[src/rtl/auto_nav_ctrl_pkg.sv]
// Shared definitions for the autonomous navigation sequencer: state encodings,
// detector bit positions and default timing constants.
package auto_nav_ctrl_pkg;

    typedef enum logic [2:0] {
        NAV_IDLE    = 3'd0,
        NAV_SETTLE  = 3'd1,
        NAV_DECIDE  = 3'd2,
        NAV_FORWARD = 3'd3,
        NAV_TURN    = 3'd4,
        NAV_BEACON  = 3'd5
    } nav_state_t;

    localparam int DET_FRONT = 0;
    localparam int DET_LEFT  = 1;
    localparam int DET_RIGHT = 2;
    localparam int DET_BACK  = 3;

    localparam int DEF_TURN90_MS  = 900;
    localparam int DEF_TURN180_MS = 1800;
    localparam int DEF_FWD_MIN_MS = 500;
    localparam int DEF_DEB_MS     = 20;
    localparam int DEF_BEACON_EN  = 1;

    localparam int MS_W = 16;

endpackage

[src/rtl/auto_nav_ctrl_det_debounce.sv]
// Two-flop synchronizer plus per-bit debounce for the four obstacle detectors.
// A bit is accepted only after differing from the held value for DEB_MS ticks.
module det_debounce #(
    parameter int DEB_MS = 20
) (
    input  logic       sys_clk,
    input  logic       rst,
    input  logic       tick_ms,
    input  logic [3:0] det,
    output logic [3:0] det_db
);

    localparam int CW = (DEB_MS > 1) ? $clog2(DEB_MS) : 1;

    logic [3:0]    sync1;
    logic [3:0]    sync2;
    logic [CW-1:0] cnt [4];

    // Synchronizers reset to "blocked" so no bit starts counting out of reset.
    always_ff @(posedge sys_clk or negedge rst) begin
        if (!rst) begin
            sync1  <= 4'b1111;
            sync2  <= 4'b1111;
            det_db <= 4'b1111;
            for (int i = 0; i < 4; i++) begin
                cnt[i] <= '0;
            end
        end else begin
            sync1 <= det;
            sync2 <= sync1;
            for (int i = 0; i < 4; i++) begin
                if (sync2[i] == det_db[i]) begin
                    cnt[i] <= '0;
                end else if (tick_ms) begin
                    if (cnt[i] == CW'(DEB_MS - 1)) begin
                        det_db[i] <= sync2[i];
                        cnt[i]    <= '0;
                    end else begin
                        cnt[i] <= cnt[i] + 1'b1;
                    end
                end
            end
        end
    end

endmodule

[src/rtl/auto_nav_ctrl.sv]
// Autonomous right-hand-wall driving sequencer with timed turns, paced by the
// 1 ms tick; drives the same command bits as the manual and semi-auto paths.
module auto_nav_ctrl
    import auto_nav_ctrl_pkg::*;
#(
    parameter int TURN90_MS  = DEF_TURN90_MS,
    parameter int TURN180_MS = DEF_TURN180_MS,
    parameter int FWD_MIN_MS = DEF_FWD_MIN_MS,
    parameter int DEB_MS     = DEF_DEB_MS,
    parameter int BEACON_EN  = DEF_BEACON_EN
) (
    input  logic       sys_clk,
    input  logic       rst,
    input  logic       enable,
    input  logic       tick_ms,
    input  logic [3:0] det,
    output logic       move_forward,
    output logic       turn_left,
    output logic       turn_right,
    output logic       place_barrier,
    output logic [2:0] nav_state,
    output logic [7:0] turn_count
);

    nav_state_t      state;
    logic            tick_arm;
    logic            tick;
    logic            enable_q;
    logic            turn_is_left;
    logic [MS_W-1:0] ms_cnt;
    logic [MS_W-1:0] guard_cnt;
    logic [3:0]      det_db;
    logic            unused_back;

    // A tick landing on the first edge after reset release is discarded.
    assign tick        = tick_ms & tick_arm;
    assign nav_state   = state;
    assign unused_back = det_db[DET_BACK];

    det_debounce #(
        .DEB_MS (DEB_MS)
    ) u_det_debounce (
        .sys_clk (sys_clk),
        .rst     (rst),
        .tick_ms (tick),
        .det     (det),
        .det_db  (det_db)
    );

    always_ff @(posedge sys_clk or negedge rst) begin
        if (!rst) begin
            state         <= NAV_IDLE;
            tick_arm      <= 1'b0;
            enable_q      <= 1'b0;
            turn_is_left  <= 1'b0;
            ms_cnt        <= '0;
            guard_cnt     <= '0;
            turn_count    <= '0;
            move_forward  <= 1'b0;
            turn_left     <= 1'b0;
            turn_right    <= 1'b0;
            place_barrier <= 1'b0;
        end else begin
            tick_arm      <= 1'b1;
            enable_q      <= enable;
            // Commands follow the state one clock later, and drop with enable.
            move_forward  <= enable && (state == NAV_FORWARD);
            turn_left     <= enable && (state == NAV_TURN) && turn_is_left;
            turn_right    <= enable && (state == NAV_TURN) && !turn_is_left;
            place_barrier <= enable && (state == NAV_BEACON);

            if (!enable) begin
                state        <= NAV_IDLE;
                ms_cnt       <= '0;
                guard_cnt    <= '0;
                turn_is_left <= 1'b0;
            end else begin
                case (state)
                    NAV_IDLE: begin
                        if (!enable_q) begin
                            state  <= NAV_SETTLE;
                            ms_cnt <= MS_W'(DEB_MS + 2);
                        end
                    end
                    NAV_SETTLE: begin
                        if (tick) begin
                            if (ms_cnt <= MS_W'(1)) begin
                                state  <= NAV_DECIDE;
                                ms_cnt <= '0;
                            end else begin
                                ms_cnt <= ms_cnt - 1'b1;
                            end
                        end
                    end
                    NAV_DECIDE: begin
                        if (!det_db[DET_RIGHT]) begin
                            state        <= NAV_TURN;
                            turn_is_left <= 1'b0;
                            ms_cnt       <= MS_W'(TURN90_MS);
                        end else if (!det_db[DET_FRONT]) begin
                            state     <= NAV_FORWARD;
                            guard_cnt <= '0;
                        end else if (!det_db[DET_LEFT]) begin
                            state        <= NAV_TURN;
                            turn_is_left <= 1'b1;
                            ms_cnt       <= MS_W'(TURN90_MS);
                        end else begin
                            state        <= NAV_TURN;
                            turn_is_left <= 1'b0;
                            ms_cnt       <= MS_W'(TURN180_MS);
                        end
                    end
                    NAV_FORWARD: begin
                        if (tick && (guard_cnt != '0)) begin
                            guard_cnt <= guard_cnt - 1'b1;
                        end
                        if (det_db[DET_FRONT] ||
                            (!det_db[DET_RIGHT] && (guard_cnt == '0))) begin
                            state <= NAV_DECIDE;
                        end
                    end
                    NAV_TURN: begin
                        if (tick) begin
                            if (ms_cnt <= MS_W'(1)) begin
                                turn_count <= turn_count + 1'b1;
                                ms_cnt     <= '0;
                                if (BEACON_EN != 0) begin
                                    state <= NAV_BEACON;
                                end else begin
                                    state     <= NAV_FORWARD;
                                    guard_cnt <= MS_W'(FWD_MIN_MS);
                                end
                            end else begin
                                ms_cnt <= ms_cnt - 1'b1;
                            end
                        end
                    end
                    NAV_BEACON: begin
                        if (tick) begin
                            state     <= NAV_FORWARD;
                            guard_cnt <= MS_W'(FWD_MIN_MS);
                        end
                    end
                    default: begin
                        state <= NAV_IDLE;
                    end
                endcase
            end
        end
    end

endmodule
[config.mk]
export PLATFORM = ihp-sg13g2
export DESIGN_NAME = auto_nav_ctrl
export DESIGN_NICKNAME = d
export VERILOG_FILES = /design/src/rtl/auto_nav_ctrl_pkg.sv /design/src/rtl/auto_nav_ctrl_det_debounce.sv /design/src/rtl/auto_nav_ctrl.sv
export SDC_FILE = /design/constraint.sdc
export NUM_CORES = 1
export LEC_CHECK = 0
export BUFFER_PORTS_ARGS = -buffer_cell sg13g2_buf_4
export CELL_PAD_IN_SITES_DETAIL_PLACEMENT = 1
export CELL_PAD_IN_SITES_GLOBAL_PLACEMENT = 1
export CORE_AREA = 17 17 143 146
export CTS_BUF_LIST = sg13g2_buf_8
export DETAILED_ROUTE_END_ITERATION = 6
export DIE_AREA = 0 0 160 163
export GPL_ROUTABILITY_DRIVEN = 0
export PLACE_DENSITY_LB_ADDON = 0.2
export SLEW_MARGIN = 20
export SYNTH_ARGS = -nofsm -noshare
export SYNTH_HDL_FRONTEND = slang
export SYNTH_SLANG_ARGS = --single-unit
[constraint.sdc]
create_clock -name sys_clk -period 2.95 [get_ports sys_clk]
set_input_delay 0.1475 -clock sys_clk [delete_from_list [all_inputs] [get_ports sys_clk]]
set_output_delay 0.1475 -clock sys_clk [all_outputs]
set_load 0.01 [all_outputs]
[ihp-sg13g2_excerpts/config.mk]
# Excerpt of ihp-sg13g2/config.mk
# A value set with ?= is a default, which the design's own settings replace.
export DONT_USE_CELLS += \
sg13g2_lgcp_1 \
sg13g2_sighold \
sg13g2_slgcp_1 \
sg13g2_dfrbp_2
export MIN_ROUTING_LAYER    ?= Metal2
export MAX_ROUTING_LAYER    ?= Metal5
[ihp-sg13g2_excerpts/tech.lef]
# Excerpt of ihp-sg13g2/lef/sg13g2_tech.lef
LAYER Metal2
  TYPE ROUTING ;
  DIRECTION VERTICAL ;
  PITCH 0.48 ;
  WIDTH 0.20 ;
END Metal2
LAYER Metal3
  TYPE ROUTING ;
  DIRECTION HORIZONTAL ;
  PITCH 0.42 ;
  WIDTH 0.20 ;
END Metal3
LAYER Metal4
  TYPE ROUTING ;
  DIRECTION VERTICAL ;
  PITCH 0.48 ;
  WIDTH 0.20 ;
END Metal4
LAYER Metal5
  TYPE ROUTING ;
  DIRECTION HORIZONTAL ;
  PITCH 0.42 ;
  WIDTH 0.20 ;
END Metal5
# Excerpt of ihp-sg13g2/lef/sg13g2_stdcell.lef
SITE CoreSite
  CLASS CORE ;
  SIZE 0.48 BY 3.78 ;
END CoreSite
[ihp-sg13g2_excerpts/setRC.tcl]
# Excerpt of ihp-sg13g2/setRC.tcl
# kohm/um and pF/um, for estimates until the routed wires are extracted.
set_layer_rc -layer Metal2 -resistance 2.53519E-03 -capacitance 1.69121E-04
set_layer_rc -layer Metal3 -resistance 1.54329E-03 -capacitance 1.82832E-04
set_layer_rc -layer Metal4 -resistance 6.31424E-04 -capacitance 1.66454E-04
set_layer_rc -layer Metal5 -resistance 6.84051E-04 -capacitance 8.57431E-05
set_wire_rc -signal -resistance 2.07259E-03 -capacitance 1.73072E-04
set_wire_rc -clock -resistance 2.48603E-03 -capacitance 1.44812E-04
[ihp-sg13g2_excerpts/cells.lib]
/* An excerpt, not the whole library; the values are those that the flow read. Cells: for some kinds
   of gate, the type with the most total area after synthesis (run 1). Some cells of the worst setup
   path after synthesis (run 1) are included. Some of that path's arcs have their delay table, with
   only the index points near the path's slews and loads. Further tables are examples, with their
   first few index points only. Everything else is left out. */
/* ihp-sg13g2/lib/sg13g2_stdcell_typ_1p20V_25C.lib */
library (sg13g2_stdcell_typ_1p20V_25C) {
  delay_model : table_lookup;
  capacitive_load_unit (1,pf);
  leakage_power_unit : "1pW";
  time_unit : "1ns";
  voltage_unit : "1V";
  nom_temperature : 25;
  nom_voltage : 1.2;
  operating_conditions (sg13g2_stdcell_typ_1p20V_25C) {
    process : 1;
    temperature : 25;
    voltage : 1.2;
  }
  power_lut_template (POWER_7x7ds1) {
    variable_1 : input_transition_time;
    variable_2 : total_output_net_capacitance;
  }
  lu_table_template (TIMING_DELAY_7x7ds1) {
    variable_1 : input_net_transition;
    variable_2 : total_output_net_capacitance;
  }
  power_lut_template (passive_POWER_7x1ds1) {
    variable_1 : input_transition_time;
  }
  cell (sg13g2_a21oi_1) {
    area : 9.072;
    cell_leakage_power : 114.477;
    pin (Y) {
      direction : "output";
      function : "!((A1*A2)+B1)";
    }
    pin (A1) {
      direction : "input";
      capacitance : 0.00301392;
      rise_capacitance : 0.00298592;
      fall_capacitance : 0.00304192;
    }
    pin (A2) {
      direction : "input";
      capacitance : 0.00304949;
      rise_capacitance : 0.00309582;
      fall_capacitance : 0.00300316;
    }
    pin (B1) {
      direction : "input";
      capacitance : 0.00287829;
      rise_capacitance : 0.0029488;
      fall_capacitance : 0.00280779;
    }
  }
  cell (sg13g2_and2_1) {
    area : 9.072;
    pin (X) {
      direction : "output";
      function : "(A*B)";
      timing () {
        related_pin : "A";
        timing_sense : positive_unate;
        timing_type : combinational;
        cell_rise (TIMING_DELAY_7x7ds1) {
          index_1 ("0.0186, 0.0966");
          index_2 ("0.001, 0.0234");
          values ( \
            "0.0662975, 0.135082", \
            "0.0984872, 0.168245" \
          );
        }
      }
    }
    pin (A) {
      direction : "input";
      capacitance : 0.00254256;
      rise_capacitance : 0.00254437;
      fall_capacitance : 0.00254074;
    }
    pin (B) {
      direction : "input";
      capacitance : 0.00253612;
      rise_capacitance : 0.0025895;
      fall_capacitance : 0.00248274;
    }
  }
  cell (sg13g2_buf_2) {
    area : 9.072;
    pin (X) {
      direction : "output";
      function : "A";
      timing () {
        related_pin : "A";
        timing_sense : positive_unate;
        timing_type : combinational;
        cell_rise (TIMING_DELAY_7x7ds1) {
          index_1 ("0.0186, 0.0966, 0.174");
          index_2 ("0.001, 0.0468");
          values ( \
            "0.0560683, 0.126202", \
            "0.0935084, 0.164723", \
            "0.117733, 0.190429" \
          );
        }
      }
    }
    pin (A) {
      direction : "input";
      capacitance : 0.00261926;
      rise_capacitance : 0.002663;
      fall_capacitance : 0.00257552;
    }
  }
  cell (sg13g2_buf_4) {
    area : 14.5152;
    pin (X) {
      direction : "output";
      function : "A";
      timing () {
        related_pin : "A";
        timing_sense : positive_unate;
        timing_type : combinational;
        cell_rise (TIMING_DELAY_7x7ds1) {
          index_1 ("0.0186, 0.0966, 0.174");
          index_2 ("0.001, 0.0936");
          values ( \
            "0.0708627, 0.146472", \
            "0.112562, 0.189354", \
            "0.142069, 0.221334" \
          );
        }
      }
    }
    pin (A) {
      direction : "input";
      capacitance : 0.00370215;
      rise_capacitance : 0.0038592;
      fall_capacitance : 0.00354511;
    }
  }
  cell (sg13g2_dfrbpq_1) {
    area : 48.9888;
    cell_leakage_power : 510.516;
    pin (Q) {
      direction : "output";
      function : "IQ";
      timing () {
        related_pin : "CLK";
        timing_sense : non_unate;
        timing_type : rising_edge;
        cell_fall (TIMING_DELAY_7x7ds1) {
          index_1 ("0.0186, 0.0966");
          index_2 ("0.001, 0.0234");
          values ( \
            "0.154285, 0.209118", \
            "0.191894, 0.246853" \
          );
        }
      }
    }
    pin (CLK) {
      direction : "input";
      capacitance : 0.00276968;
      rise_capacitance : 0.00296935;
      fall_capacitance : 0.00253673;
      internal_power () {
        rise_power (passive_POWER_7x1ds1) {
          index_1 ("0.0186, 0.0966");
          values ( \
            "0.0110468, 0.0106605" \
          );
        }
      }
    }
    pin (D) {
      direction : "input";
      capacitance : 0.00141962;
      rise_capacitance : 0.00140953;
      fall_capacitance : 0.00142972;
    }
    pin (RESET_B) {
      direction : "input";
      capacitance : 0.00508666;
      rise_capacitance : 0.00509659;
      fall_capacitance : 0.00507838;
    }
    ff (IQ,IQN) {
      clear : "RESET_B'";
      clocked_on : "CLK";
      next_state : "D";
    }
  }
  cell (sg13g2_mux2_1) {
    area : 18.144;
    pin (X) {
      direction : "output";
      function : "(!S*A0)+(S*A1)";
      timing () {
        related_pin : "A0";
        timing_sense : positive_unate;
        timing_type : combinational;
        cell_rise (TIMING_DELAY_7x7ds1) {
          index_1 ("0.0186, 0.0966, 0.174");
          index_2 ("0.001, 0.0234");
          values ( \
            "0.0777625, 0.147273", \
            "0.112718, 0.182556", \
            "0.136505, 0.207222" \
          );
        }
      }
    }
    pin (A0) {
      direction : "input";
      capacitance : 0.00278055;
      rise_capacitance : 0.00282301;
      fall_capacitance : 0.00273808;
    }
    pin (A1) {
      direction : "input";
      capacitance : 0.00288461;
      rise_capacitance : 0.0029269;
      fall_capacitance : 0.00284232;
    }
    pin (S) {
      direction : "input";
      capacitance : 0.00505031;
      rise_capacitance : 0.00509659;
      fall_capacitance : 0.00500403;
    }
  }
  cell (sg13g2_nor2_1) {
    area : 7.2576;
    cell_leakage_power : 82.9235;
    pin (Y) {
      direction : "output";
      function : "!(A+B)";
      timing () {
        related_pin : "A";
        timing_sense : negative_unate;
        timing_type : combinational;
        cell_rise (TIMING_DELAY_7x7ds1) {
          index_1 ("0.0186, 0.0966");
          index_2 ("0.001, 0.0234, 0.039");
          values ( \
            "0.0419479, 0.172917, 0.262696", \
            "0.0656106, 0.20404, 0.294121" \
          );
        }
      }
    }
    pin (A) {
      direction : "input";
      capacitance : 0.00304068;
      rise_capacitance : 0.00301218;
      fall_capacitance : 0.00306918;
    }
    pin (B) {
      direction : "input";
      capacitance : 0.00291906;
      rise_capacitance : 0.00299277;
      fall_capacitance : 0.00284534;
    }
  }
  cell (sg13g2_o21ai_1) {
    area : 9.072;
    cell_leakage_power : 126.64;
    pin (Y) {
      direction : "output";
      function : "!((A1+A2)*B1)";
      internal_power () {
        related_pin : "B1";
        rise_power (POWER_7x7ds1) {
          index_1 ("0.0186, 0.0966");
          index_2 ("0.001, 0.0234");
          values ( \
            "0.00172614, 0.00224959", \
            "0.00156982, 0.00200902" \
          );
        }
      }
    }
    pin (A1) {
      direction : "input";
      capacitance : 0.00337155;
      rise_capacitance : 0.00346418;
      fall_capacitance : 0.00327892;
    }
    pin (A2) {
      direction : "input";
      capacitance : 0.0033406;
      rise_capacitance : 0.00352754;
      fall_capacitance : 0.00315366;
    }
    pin (B1) {
      direction : "input";
      capacitance : 0.00320963;
      rise_capacitance : 0.00329962;
      fall_capacitance : 0.00311964;
    }
  }
  cell (sg13g2_or3_1) {
    area : 12.7008;
    pin (X) {
      direction : "output";
      function : "(A+B+C)";
      timing () {
        related_pin : "B";
        timing_sense : positive_unate;
        timing_type : combinational;
        cell_rise (TIMING_DELAY_7x7ds1) {
          index_1 ("0.0186, 0.0966");
          index_2 ("0.001, 0.0234");
          values ( \
            "0.0619402, 0.128653", \
            "0.100845, 0.168181" \
          );
        }
      }
    }
    pin (A) {
      direction : "input";
      capacitance : 0.00259423;
      rise_capacitance : 0.00260481;
      fall_capacitance : 0.00258366;
    }
    pin (B) {
      direction : "input";
      capacitance : 0.00252763;
      rise_capacitance : 0.00256438;
      fall_capacitance : 0.00249088;
    }
    pin (C) {
      direction : "input";
      capacitance : 0.00240308;
      rise_capacitance : 0.00249939;
      fall_capacitance : 0.00230678;
    }
  }
  cell (sg13g2_xnor2_1) {
    area : 14.5152;
    cell_leakage_power : 194.767;
    pin (Y) {
      direction : "output";
      function : "!(A^B)";
    }
    pin (A) {
      direction : "input";
      capacitance : 0.00562179;
      rise_capacitance : 0.00565498;
      fall_capacitance : 0.0055886;
    }
    pin (B) {
      direction : "input";
      capacitance : 0.00508831;
      rise_capacitance : 0.00510961;
      fall_capacitance : 0.00506701;
    }
  }
}
### After elaboration in Yosys (flattened, before gate mapping)

Index checks and enable logic that the tools add are counted.

* register bits: 74
* output and inout port bits: 15
* input bits: 8
* logic and storage cells: 121

* bitwise operators: 4
* add/sub/neg operators: 6
* order comparisons: 1
* mux-type cells: 39
* reduce and logical (&&, ||, !) cells: 25
* eq/ne operators: 27

Operators with widths (number)
* 16-bit two-way mux: 11
* 16-bit case mux with 3 select lines: 2
* 5-bit two-way mux: 9
* 16-bit by 1-bit subtractor with 16-bit output (second input constant): 2
* 3-bit two-way mux: 10
* 3-bit != test (second input constant): 7
* 3-bit case mux with 6 select lines: 1
* 16-bit by 1-bit <= comparator with 1-bit output (second input constant): 1
* 16-bit logical NOT: 1
* 16-bit nonzero test: 1
* 5-bit by 1-bit adder with 5-bit output (second input constant): 3
* 5-bit == test (second input constant): 3
* 3-bit by 2-bit != test with 1-bit output (second input constant): 5
* 11-bit two-way mux: 1
* 3-bit AND reduction: 3
* 8-bit by 1-bit adder with 8-bit output (second input constant): 1
* 4-bit AND reduction: 2
* 1-bit logical AND: 7
* 7-bit AND reduction: 1
* 3-bit by 2-bit == test with 1-bit output (second input constant): 2
* 3-bit == test (second input constant): 2
* 2-bit nonzero test: 3
* 1-bit two-way mux: 5
* 5-bit AND reduction: 1
* other kinds (13): 18

### Logic depth before layout (Yosys ltp)

Gate-level depths: netlist (run 1).

* word-level depth: 6
* gate-level depth with buffers: 9
* depth with buffers taken out: 6

### Modules after synthesis

Synthesis (run 1) repeated with hierarchy kept, for this count alone.

* cells, all modules: 449
* area, all modules: 7582.3 µm²

Modules (own cells, without submodules)
* auto_nav_ctrl: instances 1, area an instance 4967.7 µm², cells an instance 316, sequential area each 2449.4 µm²
* det_debounce: instances 1, area an instance 2614.6 µm², cells an instance 133, sequential area each 1567.6 µm²

### Least setup slack after synthesis (run 1)

Ideal clock, no wire load.

* path kind: register -> register
* start point: register state[2], in the netlist nav_state[2]
* end point: register ms_cnt[12]
* path buffers: 3
* arrival time: 1.128 ns
* path slack: 1.704 ns
* required time: 2.832 ns
* clock period less this slack: 1.246 ns
* setup time: 0.118 ns
* stages on the path, launching flop included: 10
* cell sequence: dfrbpq_1 -> buf_8 -> nor2_1 -> and3_1 -> or3_1 -> buf_4 -> and2_1 -> buf_2 -> and2_1 -> mux2_1

* longest elaborated chain between the ends: 4
* elaborated cells on any way between the ends: 12
* classes of those cells: 7 x eq/ne; 2 x mux; 3 x reduce/logical

Ends and longest elaborated chain
* start: declaration: line auto_nav_ctrl.sv:25 `nav_state_t state;`
* start signal: assignment: line auto_nav_ctrl.sv:52 `state <= NAV_IDLE;`
* start signal: assignment: line auto_nav_ctrl.sv:73 `state <= NAV_IDLE;`
* start signal: assignment: line auto_nav_ctrl.sv:81 `state <= NAV_SETTLE;`
* 3-bit == test / 3-bit by 1-bit == test with 1-bit output (equally long branches): line auto_nav_ctrl.sv:78 `case (state)`
* 2-bit OR reduction (no source line)
* 4-bit by 2-bit != test with 1-bit output (no source line) (tied with other cells)
* 4-bit AND reduction (no source line) / 16-bit two-way mux (equally long branches)
* end signal: assignment: line auto_nav_ctrl.sv:82 `ms_cnt <= MS_W'(DEB_MS + 2);`
* end signal: assignment: line auto_nav_ctrl.sv:91 `ms_cnt <= ms_cnt - 1'b1;`
* end signal: assignment: line auto_nav_ctrl.sv:99 `ms_cnt <= MS_W'(TURN90_MS);`
* end: declaration: line auto_nav_ctrl.sv:30 `logic [MS_W-1:0] ms_cnt;`

Parallel ways exist; a longest one is shown, timed or not.
A chain may end at the register's enable or synchronous reset.

### Final worst setup path (run 1)

* start point: register state[2], in the netlist nav_state[2]
* end point: register ms_cnt[13]

Same word-level chain as after synthesis.

### Use of the excerpt's cells after synthesis (run 1)

Instances and area
* dfrbpq_1: number 74, total area 3625.2 µm²
* o21ai_1: number 49, total area 444.5 µm²
* nor2_1: number 38, total area 275.8 µm²
* a21oi_1: number 30, total area 272.2 µm²
* xnor2_1: number 14, total area 203.2 µm²
* and2_1: number 16, total area 145.2 µm²
* mux2_1: number 6, total area 108.9 µm²
* or3_1: number 4, total area 50.8 µm²
* buf_4: number 3, total area 43.5 µm²
* buf_2: number 3, total area 27.2 µm²
* other types (25): number 180, total area 1748.7 µm²
* all cells: number 417, total area 6945.1 µm²

### Cell delays on the worst setup path before layout (run 1)

Ideal clock, no wire load.

* path kind: register -> register
* clock arrival at the launching flip-flop: 0.0000 ns

Arcs
* dfrbpq_1: timing arc CLK->Q, transitions rise->fall, slew at the input 0.0000 ns, fanout 2, load capacitance 0.0184 pF, cell delay 0.1879 ns
* buf_8: timing arc A->X, transitions fall->fall, slew at the input 0.0644 ns, fanout 10, load capacitance 0.0319 pF, cell delay 0.0959 ns
* nor2_1: timing arc A->Y, transitions fall->rise, slew at the input 0.0289 ns, fanout 7, load capacitance 0.0196 pF, cell delay 0.1547 ns
* and3_1: timing arc A->X, transitions rise->rise, slew at the input 0.1778 ns, fanout 2, load capacitance 0.0056 pF, cell delay 0.1615 ns
* or3_1: timing arc B->X, transitions rise->rise, slew at the input 0.0460 ns, fanout 1, load capacitance 0.0039 pF, cell delay 0.0841 ns
* buf_4: timing arc A->X, transitions rise->rise, slew at the input 0.0300 ns, fanout 8, load capacitance 0.0246 pF, cell delay 0.0963 ns
* and2_1: timing arc A->X, transitions rise->rise, slew at the input 0.0419 ns, fanout 1, load capacitance 0.0027 pF, cell delay 0.0810 ns
* buf_2: timing arc A->X, transitions rise->rise, slew at the input 0.0278 ns, fanout 6, load capacitance 0.0178 pF, cell delay 0.0862 ns
* and2_1: timing arc A->X, transitions rise->rise, slew at the input 0.0479 ns, fanout 2, load capacitance 0.0055 pF, cell delay 0.0923 ns
* mux2_1: timing arc A0->X, transitions rise->rise, slew at the input 0.0386 ns, fanout 1, load capacitance 0.0014 pF, cell delay 0.0880 ns

* arrival time: 1.1280 ns
* required time: 2.8317 ns
* path slack: 1.7036 ns

==> impl_metrics.yaml, run 1 <==
run_status:
  status: "finished with violations"
  failed_checks: "fanout limit"
clock_network:
  postCtsSetupBuffers: 0
  hold_buffers: 0
  cts_tree: "built"
  cts.reportedPaths.clkPinSlew_ns: 0.03
  h-tree-depth: 4
  clockBufferDepth: 2
  cts_resized: 0
  cts_buffers: 17
  cts.sinks: 74
  cts_root_buffer: "buf_8"
  clk_latency_ns: 0.23
logic_synthesis:
  yosysSeqAreaShare_pct: 52.2
  ys_seq_elements: 74
  ys_types: 35
  syn-cell-area_mm2: 0.00695
  yosys_warnings: 1
  synth_area_leader_cell: "dfrbpq_1"
  syn_nets: 425
  synth_ff_type: "dfrbpq_1"
  syn_avg_cell_area_um2: 16.7
  synth_top_area_share_pct: 52.2
  yosys-top-cells-area: "dfrbpq_1, o21ai_1, nor2_1"
  synthCells: 417
global_routing:
  grt_max_degree: 17
  grt_pass1_wl_mm: 19.9
  grt_pass1_vias: 3212
  overflow: 0
  antenna_found_initial: 0
  gr-usage-all-layers_pct: 6.63
finish:
  n_antenna_cell: 0
  multi_input_area_mm2: 0.00306
  synthToLayoutAreaGrowth_pct: 10.9
  regArea_mm2: 0.00363
  layout_common_cells: "dfrbpq_1, o21ai_1, nor2_1"
  final_area_mm2: 0.00771
  layout.cells.most_common: "dfrbpq_1"
  fillers: 1056
  drive_above_1_share_pct: 10.0
  num-nets-final: 474
place:
  dpl_cell_area_mm2: 0.00727
  portBuffers: 21
  place_hpwl_mm: 8.96
setup_path:
  critPathKind: "register to register"
  reg2reg_depth: 8
  cp.required_ns: 3.06
  cp-start-kind: "register"
  r2r_slack_ns: 1.28
  r2r_end: "ms_cnt[13]$_DFFE_PN0P_"
  cp-end-kind: "register"
  r2r_start: "nav_state[2]$_DFFE_PN0P_"
  crit_fanout: 8
  arrival_ns: 1.78
timing:
  worst_pin_slew_ns: 0.445
  drv_fanout: 1
  fin_tns_setup_ns: 0
  period_needed_ns: 1.67
  drv_slew: 0
  slew_headroom_pct: 82.2
  rsz0062_at_grt: "no"
  hold_viol_final: 0
  setup_viol: 0
  fin_skew_ns: 0.00971
  max_freq_ghz: 0.600
  period_share_pct: 56.5
power:
  finalPower_mw: 2.39
  p_leak_nw: 493
  powerDensity_mw_per_mm2: 310
  ir_worst_vdd_mv: 3.27
die:
  die_x_um: 160
  die_h_um: 163
  rows: 33
  start_util_pct: 44.4
  core_mm2: 0.0156
  io_pins: 23
  die-area_mm2: 0.0261
  nWellTaps: 0
route:
  dr.pass1.iters: 4
  vias: 3011
  drcViolationCount: 0
  totalWireLength_mm: 12.0
  drt_iter0_drc: 147
  via_per_inst: 6.41
  drtAntennaViolNets: 0
  wire_per_inst_um: 25.5
flow_run:
  cap_viol_max_count: 0
hold_path:
  min_path_type: "primary input to register"
  min_to: "u_det_debounce.sync1[0]$_DFF_PN1_"
  min_from: "det[0]"
  hold_depth: 2
## state kept, by name, summed over array words and instances (netlist names)
| name | cells |
|---|---|
| u_det_debounce.sync1 | 3 |
| turn_right | 1 |
| u_det_debounce.cnt | 15 |
| guard_cnt | 16 |
| tick_arm | 1 |
| move_forward | 1 |
| turn_left | 1 |
| u_det_debounce.det_db | 3 |
| ms_cnt | 16 |
| u_det_debounce.sync2 | 3 |
| turn_count | 8 |
| enable_q | 1 |
| place_barrier | 1 |
| nav_state | 3 |
| turn_is_left | 1 |
## power breakdown
| part | internal, mW | switching (mW) |
|---|---|---|
| registers | 1.42 | 0.0322 |
| logic | 0.0915 | 0.151 |
| clock network | 0.425 | 0.270 |
## cell type report
type | count | area share (%)
multi-input cells | 308 | 39.7
clock buffers | 17 | 5.20
clock inverters | 6 | 0.424
tie cells | 1 | 0.0942
repair buffers | 44 | 6.12
inverters | 20 | 1.44
flip-flops and latches | 74 | 47.0
## worst max path at each step
stage	start	end	slack, ns	depth (start not counted)
2_1_floorplan	nav_state[2]$_DFFE_PN0P_	ms_cnt[12]$_DFFE_PN0P_	1.70	9
3_3_place_gp	nav_state[2]$_DFFE_PN0P_	ms_cnt[13]$_DFFE_PN0P_	1.33	8
3_5_place_dp	nav_state[2]$_DFFE_PN0P_	ms_cnt[13]$_DFFE_PN0P_	1.31	8
4_1_cts	nav_state[2]$_DFFE_PN0P_	ms_cnt[13]$_DFFE_PN0P_	1.29	8
5_1_grt	nav_state[2]$_DFFE_PN0P_	ms_cnt[13]$_DFFE_PN0P_	1.08	8
6_report	nav_state[2]$_DFFE_PN0P_	ms_cnt[13]$_DFFE_PN0P_	1.28	8
## Yosys cell counts (6+ instances only)
cell and instances:
dfrbpq_1 74, o21ai_1 49, nor2_1 38, a21oi_1 30, nand2_1 25, nor3_1 22
inv_1 19, and2_1 16, nand2b_1 16, a21o_1 15, xnor2_1 14, a22oi_1 10
nand3_1 10, nor2b_1 10, nor4_1 9, buf_1 7, xor2_1 7, mux2_1 6
## metal layers
layer / wire (um) / track usage, % / vias to the layer above
Metal3: 5430 / 10.7 / 36
Metal2: 6440 / 16.6 / 1371
Metal1: - / - / 1604
Metal4: 122 / 0 / 0
Metal5: 0 / 0 / -
## cell families after synthesis
kind of cell              count (synthesis)  synth area share, %
and+or+nand+nor                         176                 23.2
muxes                                     6                 1.57
AOI/OAI and AO/OA                       105                 14.8
buffers and inverters                    34                 3.68
DFF                                      74                 52.2
xor gates and xnor gates                 21                 4.39
other                                     1                0.104
## stage by stage
stage	worst slack, ns	instances	utilization, %	hold slack [ns]
after floorplan	1.70	417	-	0.180
final	1.28	470	49.3	0.0397
after CTS	1.29	470	49.3	0.0266
after global placement	1.33	447	46.5	0.185
after global routing	1.08	470	49.3	0.0195
after detailed placement	1.31	447	46.5	0.186
## worst max-delay path, cell delays in order, from the launching register on
cell	delay (ns)
dfrbpq_1	0.23
buf_1	0.18
nor2_1	0.16
and3_1	0.12
nor3_1	0.37
buf_1	0.26
a21o_1	0.12
a22oi_1	0.07
inv_1	0.04
No activity file was read; power rests on OpenSTA's default activity.
==> inputs of run 2 (changes only) <==
clock period = 1.5 ns   (was 2.95 ns; I/O delays follow)
==> run 2 against run 1 <==
The run still ends with fanout limit unresolved. Total power up 99%. Via count rose by 3.8%. Sequential power up 97%. Critical path type unchanged.
==> impl_metrics.yaml, run 2 (same netlist as run 1, synthesis figures left out) <==
run_status:
  status: "finished with violations"
  failed_checks: "fanout limit"
clock_network:
  h-tree-depth: 4
  cts_tree: "built"
  cts.sinks: 74
  cts_buffers: 17
  clk_latency_ns: 0.23
  cts_root_buffer: "buf_8"
  cts.reportedPaths.clkPinSlew_ns: 0.03
  clockBufferDepth: 2
  postCtsSetupBuffers: 0
finish:
  num-nets-final: 498
  layout.cells.most_common: "dfrbpq_1"
  n_antenna_cell: 0
  fillers: 1055
  layout_common_cells: "dfrbpq_1, o21ai_1, buf_1"
  drive_above_1_share_pct: 9.92
  synthToLayoutAreaGrowth_pct: 14.4
  fin_cells: 494
  reg_top3: "guard_cnt (16), ms_cnt (16), u_det_debounce.cnt (15)"
place:
  portBuffers: 21
  place_hpwl_mm: 9.37
  dp.cells: 467
global_routing:
  gr-usage-all-layers_pct: 6.97
  antenna_found_initial: 0
  grt_max_degree: 17
  grt_pass1_wl_mm: 21.1
  overflow: 0
  grt_pass1_vias: 3402
setup_path:
  arrival_ns: 1.49
  r2r_start: "guard_cnt[0]$_DFFE_PN0P_"
  critPathKind: "register to register"
  r2r_end: "guard_cnt[2]$_DFFE_PN0P_"
  cp-start-kind: "register"
  crit_fanout: 6
  r2r_slack_ns: 0.11
  reg2reg_depth: 7
  slowest_delay_ns: 0.28
  crit_path_cell_trace: "or4_1 -> nand2b_1 -> o21ai_1 -> buf_1 -> nor3_1 -> a21o_1 -> a21oi_1"
  cp.required_ns: 1.60
  cp-end-kind: "register"
  slowest_stage: "or4_1"
timing:
  fin_skew_ns: 0.00581
  hold_viol_final: 0
  period_needed_ns: 1.39
  max_freq_ghz: 0.719
  setup_viol: 0
  fin_tns_setup_ns: 0
  rsz0062_at_grt: "no"
  worst_pin_slew_ns: 0.300
  period_share_pct: 92.8
  slew_headroom_pct: 88.0
  drv_slew: 0
  drv_fanout: 1
power:
  powerDensity_mw_per_mm2: 597
  ir_worst_vdd_mv: 8.45
  p_leak_nw: 475
die:
  die_x_um: 160
  die_h_um: 163
  core_mm2: 0.0156
  io_pins: 23
  die-area_mm2: 0.0261
  start_util_pct: 44.4
  nWellTaps: 0
  rows: 33
flow_run:
  cap_viol_max_count: 0
route:
  drcViolationCount: 0
  dr.pass1.iters: 4
  totalWireLength_mm: 12.6
  drt_iter0_drc: 169
  drtAntennaViolNets: 0
  wl_metal3_mm: 5.69
  vias: 3125
  metal4_length_um: 75
  routed.top_layer: "Metal5"
  via_per_inst: 6.33
  wl_metal2_mm: 6.76
  wire_per_inst_um: 25.4
hold_path:
  min_from: "u_det_debounce.sync1[1]$_DFF_PN1_"
  hold_depth: 0
  min_path_type: "register to register"
  min_to: "u_det_debounce.sync2[1]$_DFF_PN1_"
[run 2: through the flow]
| step | total power [mW] | cell area, um^2 | hold WS, ns | utilization, % | setup slack (ns) |
|---|---|---|---|---|---|
| after CTS | 4.78 | 7930 | 0.189 | 50.8 | 0.113 |
| after global routing | 4.93 | 7940 | 0.192 | 50.8 | 0.00625 |
| after detailed placement | 3.37 | 7430 | 0.185 | 47.6 | 0.127 |
| after floorplan | 3.21 | 6950 | 0.107 | - | 0.254 |
| after global placement | 3.36 | 7430 | 0.185 | 47.6 | 0.163 |
| final | 4.74 | 7940 | 0.190 | 50.8 | 0.108 |
[run 2: power by group]
part	internal, mW	switching (mW)	total (mW)
combinational	0.200	0.303	0.502
clock	0.836	0.549	1.39
sequential	2.79	0.0656	2.85
[run 2: layout make-up]
cell class	instances	area (um^2)	share of cell area (%)
Timing Repair Buffer	68	699	8.79
Clock buffer	17	401	5.05
Clock inverter	6	32.7	0.411
Sequential cell	74	3630	45.6
Inverter	20	111	1.39
Tie cell	1	7.26	0.0914
Multi-Input combinational cell	308	3070	38.6
[run 2: routing by layer]
layer / vias to the layer above / GRT usage (%)
Metal1: 1651 / -
Metal2: 1450 / 17.3
Metal3: 22 / 11.3
Metal4: 2 / 0
Metal5: - / 0
[run 2: worst max-delay path by stage]
| stage | to | slack (ns) | from |
|---|---|---|---|
| finish | guard_cnt[2]$_DFFE_PN0P_ | 0.11 | guard_cnt[0]$_DFFE_PN0P_ |
| detailed placement | guard_cnt[2]$_DFFE_PN0P_ | 0.13 | guard_cnt[0]$_DFFE_PN0P_ |
| global placement | guard_cnt[2]$_DFFE_PN0P_ | 0.16 | guard_cnt[0]$_DFFE_PN0P_ |
| CTS | guard_cnt[2]$_DFFE_PN0P_ | 0.11 | guard_cnt[12]$_DFFE_PN0P_ |
| floorplan | ms_cnt[12]$_DFFE_PN0P_ | 0.25 | nav_state[2]$_DFFE_PN0P_ |
| global route | guard_cnt[2]$_DFFE_PN0P_ | 0.006 | guard_cnt[0]$_DFFE_PN0P_ |
[run 2: repair_timing]
item / CTS / global route
hold buffers: 4 / 0
resized for setup: 0 / 1
endpoints found under the setup margin: 0 / 1
hold endpoints to repair: 4 / 0
[run 2: critical path: cells and delay by family, from the launching register on]
kind	cells	cell delay, ns
flip-flops	1	0.21
buffers and inverters	1	0.17
AND/OR/NAND/NOR	3	0.51
AO/OA/AOI/OAI	3	0.37
==> inputs of run 3 (changes only) <==
CELL_PAD_IN_SITES_DETAIL_PLACEMENT = unset   (was 1)
CELL_PAD_IN_SITES_GLOBAL_PLACEMENT = unset   (was 1)
==> run 3 against run 2 <==
The run still ends with fanout limit unresolved. First-iteration DRC count is 15% higher. Clock skew is 0.0038 ns higher. Sequential cell count stayed put. Combinational power is 2% lower. Largest cell class unchanged. Register-to-register slack hardly changed. Die area stayed put. Critical endpoint is now guard_cnt[1]$_DFFE_PN0P_.
==> impl_metrics.yaml, run 3 (same netlist as run 1, synthesis figures left out) <==
run_status:
  status: "finished with violations"
  failed_checks: "fanout limit"
finish:
  fillers: 889
  multi_input_area_mm2: 0.00306
  drive_above_1_share_pct: 10.3
  final_area_mm2: 0.00792
  reg_top3: "guard_cnt (16), ms_cnt (16), u_det_debounce.cnt (15)"
  num-nets-final: 497
  synthToLayoutAreaGrowth_pct: 14.0
  fin_cells: 493
  n_antenna_cell: 0
  layout_common_cells: "dfrbpq_1, o21ai_1, nor2_1, buf_1, a21oi_1"
  regArea_mm2: 0.00363
  layout.cells.most_common: "dfrbpq_1"
global_routing:
  grt_pass1_wl_mm: 18.9
  overflow: 0
  antenna_found_initial: 0
  grt_pass1_vias: 3218
  gr-usage-all-layers_pct: 6.22
  grt_max_degree: 17
timing:
  setup_viol: 0
  hold_viol_final: 0
  rsz0062_at_grt: "no"
  fin_tns_setup_ns: 0
  fin_skew_ns: 0.00962
  period_share_pct: 92.6
  drv_slew: 0
  period_needed_ns: 1.39
  slew_headroom_pct: 90.1
  drv_fanout: 1
  worst_pin_slew_ns: 0.248
  max_freq_ghz: 0.720
setup_path:
  critPathKind: "register to register"
  cpMostUsedCell: "o21ai_1"
  cp-end-kind: "register"
  arrival_ns: 1.49
  slowest_stage: "or4_1"
  reg2reg_depth: 7
  slowest_delay_ns: 0.26
  cp.required_ns: 1.60
  cp-start-kind: "register"
  crit_path_cell_trace: "or4_1 -> nand2b_1 -> o21ai_1 -> buf_1 -> o21ai_1 -> a21o_1 -> o21ai_1"
  crit_fanout: 6
clock_network:
  cts_root_buffer: "buf_8"
  cts_buffers: 17
  cts.reportedPaths.clkPinSlew_ns: 0.03
  cts_tree: "built"
  cts_resized: 0
  h-tree-depth: 4
  cts.sinks: 74
  clockBufferDepth: 2
  clk_latency_ns: 0.23
power:
  swShare_pct: 18.9
  p_leak_nw: 526
  ir_worst_vdd_mv: 5.36
  p_int_mw: 3.82
  p_seq_share_pct: 60.6
  powerDensity_mw_per_mm2: 595
  pwr-share-comb_pct: 10.4
  clkPwrFrac_pct: 29.0
  switchingPower_uw: 888
die:
  die-area_mm2: 0.0261
  rows: 33
  die_x_um: 160
  start_util_pct: 44.4
  core_mm2: 0.0156
  die_h_um: 163
  nWellTaps: 0
  io_pins: 23
route:
  dr.pass1.iters: 4
  vias: 3149
  drt_iter0_drc: 195
  drcViolationCount: 0
  via_per_inst: 6.39
  wire_per_inst_um: 23.1
  totalWireLength_mm: 11.4
  drtAntennaViolNets: 0
place:
  place_hpwl_mm: 8.43
  portBuffers: 21
  dpl_cell_area_mm2: 0.00740
  dp.cells: 464
hold_path:
  min_path_type: "primary input to asynchronous set/reset pin"
flow_run:
  cap_viol_max_count: 0
-- run 3: changes by cell type in the layout (fill, tap and decap cells not counted) --
cell	delta
buf_1	-4
buf_2	+4
buf_8	-1
nor4_1	+1
nor4_2	-1
-- run 3: worst paths after layout --
| check | start | endpoint | slack (ns) |
|---|---|---|---|
| max | guard_cnt[1]$_DFFE_PN0P_ | guard_cnt[1]$_DFFE_PN0P_ | 0.11 |
| min | rst | guard_cnt[11]$_DFFE_PN0P_ | 0.03 |
| max reg2reg | guard_cnt[1]$_DFFE_PN0P_ | guard_cnt[1]$_DFFE_PN0P_ | 0.11 |
| min reg2reg | u_det_debounce.sync1[1]$_DFF_PN1_ | u_det_debounce.sync2[1]$_DFF_PN1_ | 0.19 |
| max in group asynchronous | rst | ms_cnt[14]$_DFFE_PN0P_ | 0.95 |
| min in group sys_clk | u_det_debounce.sync1[1]$_DFF_PN1_ | u_det_debounce.sync2[1]$_DFF_PN1_ | 0.19 |
-- run 3: area by class of cell --
type | instances | share of cell area, %
Sequential cell | 74 | 45.8
Tie cell | 1 | 0.0917
Multi-Input combinational cell | 308 | 38.6
Clock inverter | 6 | 0.413
Inverter | 20 | 1.40
Timing Repair Buffer | 67 | 8.62
Clock buffer | 17 | 5.07
-- run 3: metal layers --
layer | global-route usage [%] | routed length, um | up-vias
Metal3 | 10.0 | 5230 | 62
Metal2 | 15.6 | 5870 | 1437
Metal4 | 0.0177 | 268 | 0
Metal5 | 0 | 0 | -
Metal1 | - | - | 1650
-- run 3: timing repair --
| action | CTS | global route |
|---|---|---|
| endpoints found under the hold margin | 4 | 0 |
| hold buffers | 4 | 0 |
| setup endpoints to repair | 0 | 1 |
| setup buffers | 0 | 2 |
-- run 3: power groups by stage --
stage               Sequential [mW]  Combinational [mW]  Clock, mW
detailed placement             2.88               0.478          0
finish                         2.85               0.492       1.36
global placement               2.87               0.472          0
floorplan                      2.86               0.349          0
global route                   2.86               0.550       1.48
CTS                            2.85               0.489       1.39
-- run 3: stage by stage --
step	power, mW	util [%]	worst slack [ns]	hold slack [ns]
2_1_floorplan	3.21	-	0.254	0.107
3_3_place_gp	3.34	47.4	0.163	0.184
3_5_place_dp	3.35	47.4	0.143	0.184
4_1_cts	4.73	50.6	0.109	0.0242
5_1_grt	4.89	50.7	0.0124	0.0205
6_report	4.71	50.7	0.111	0.0314
-- run 3: worst max-delay path, delay by kind of cell (launching register included) --
kind / cells / cell delay (ns)
DFF: 1 / 0.22
buffers and inverters: 1 / 0.18
AOI/OAI and AO/OA: 4 / 0.43
and+or+nand+nor: 2 / 0.42
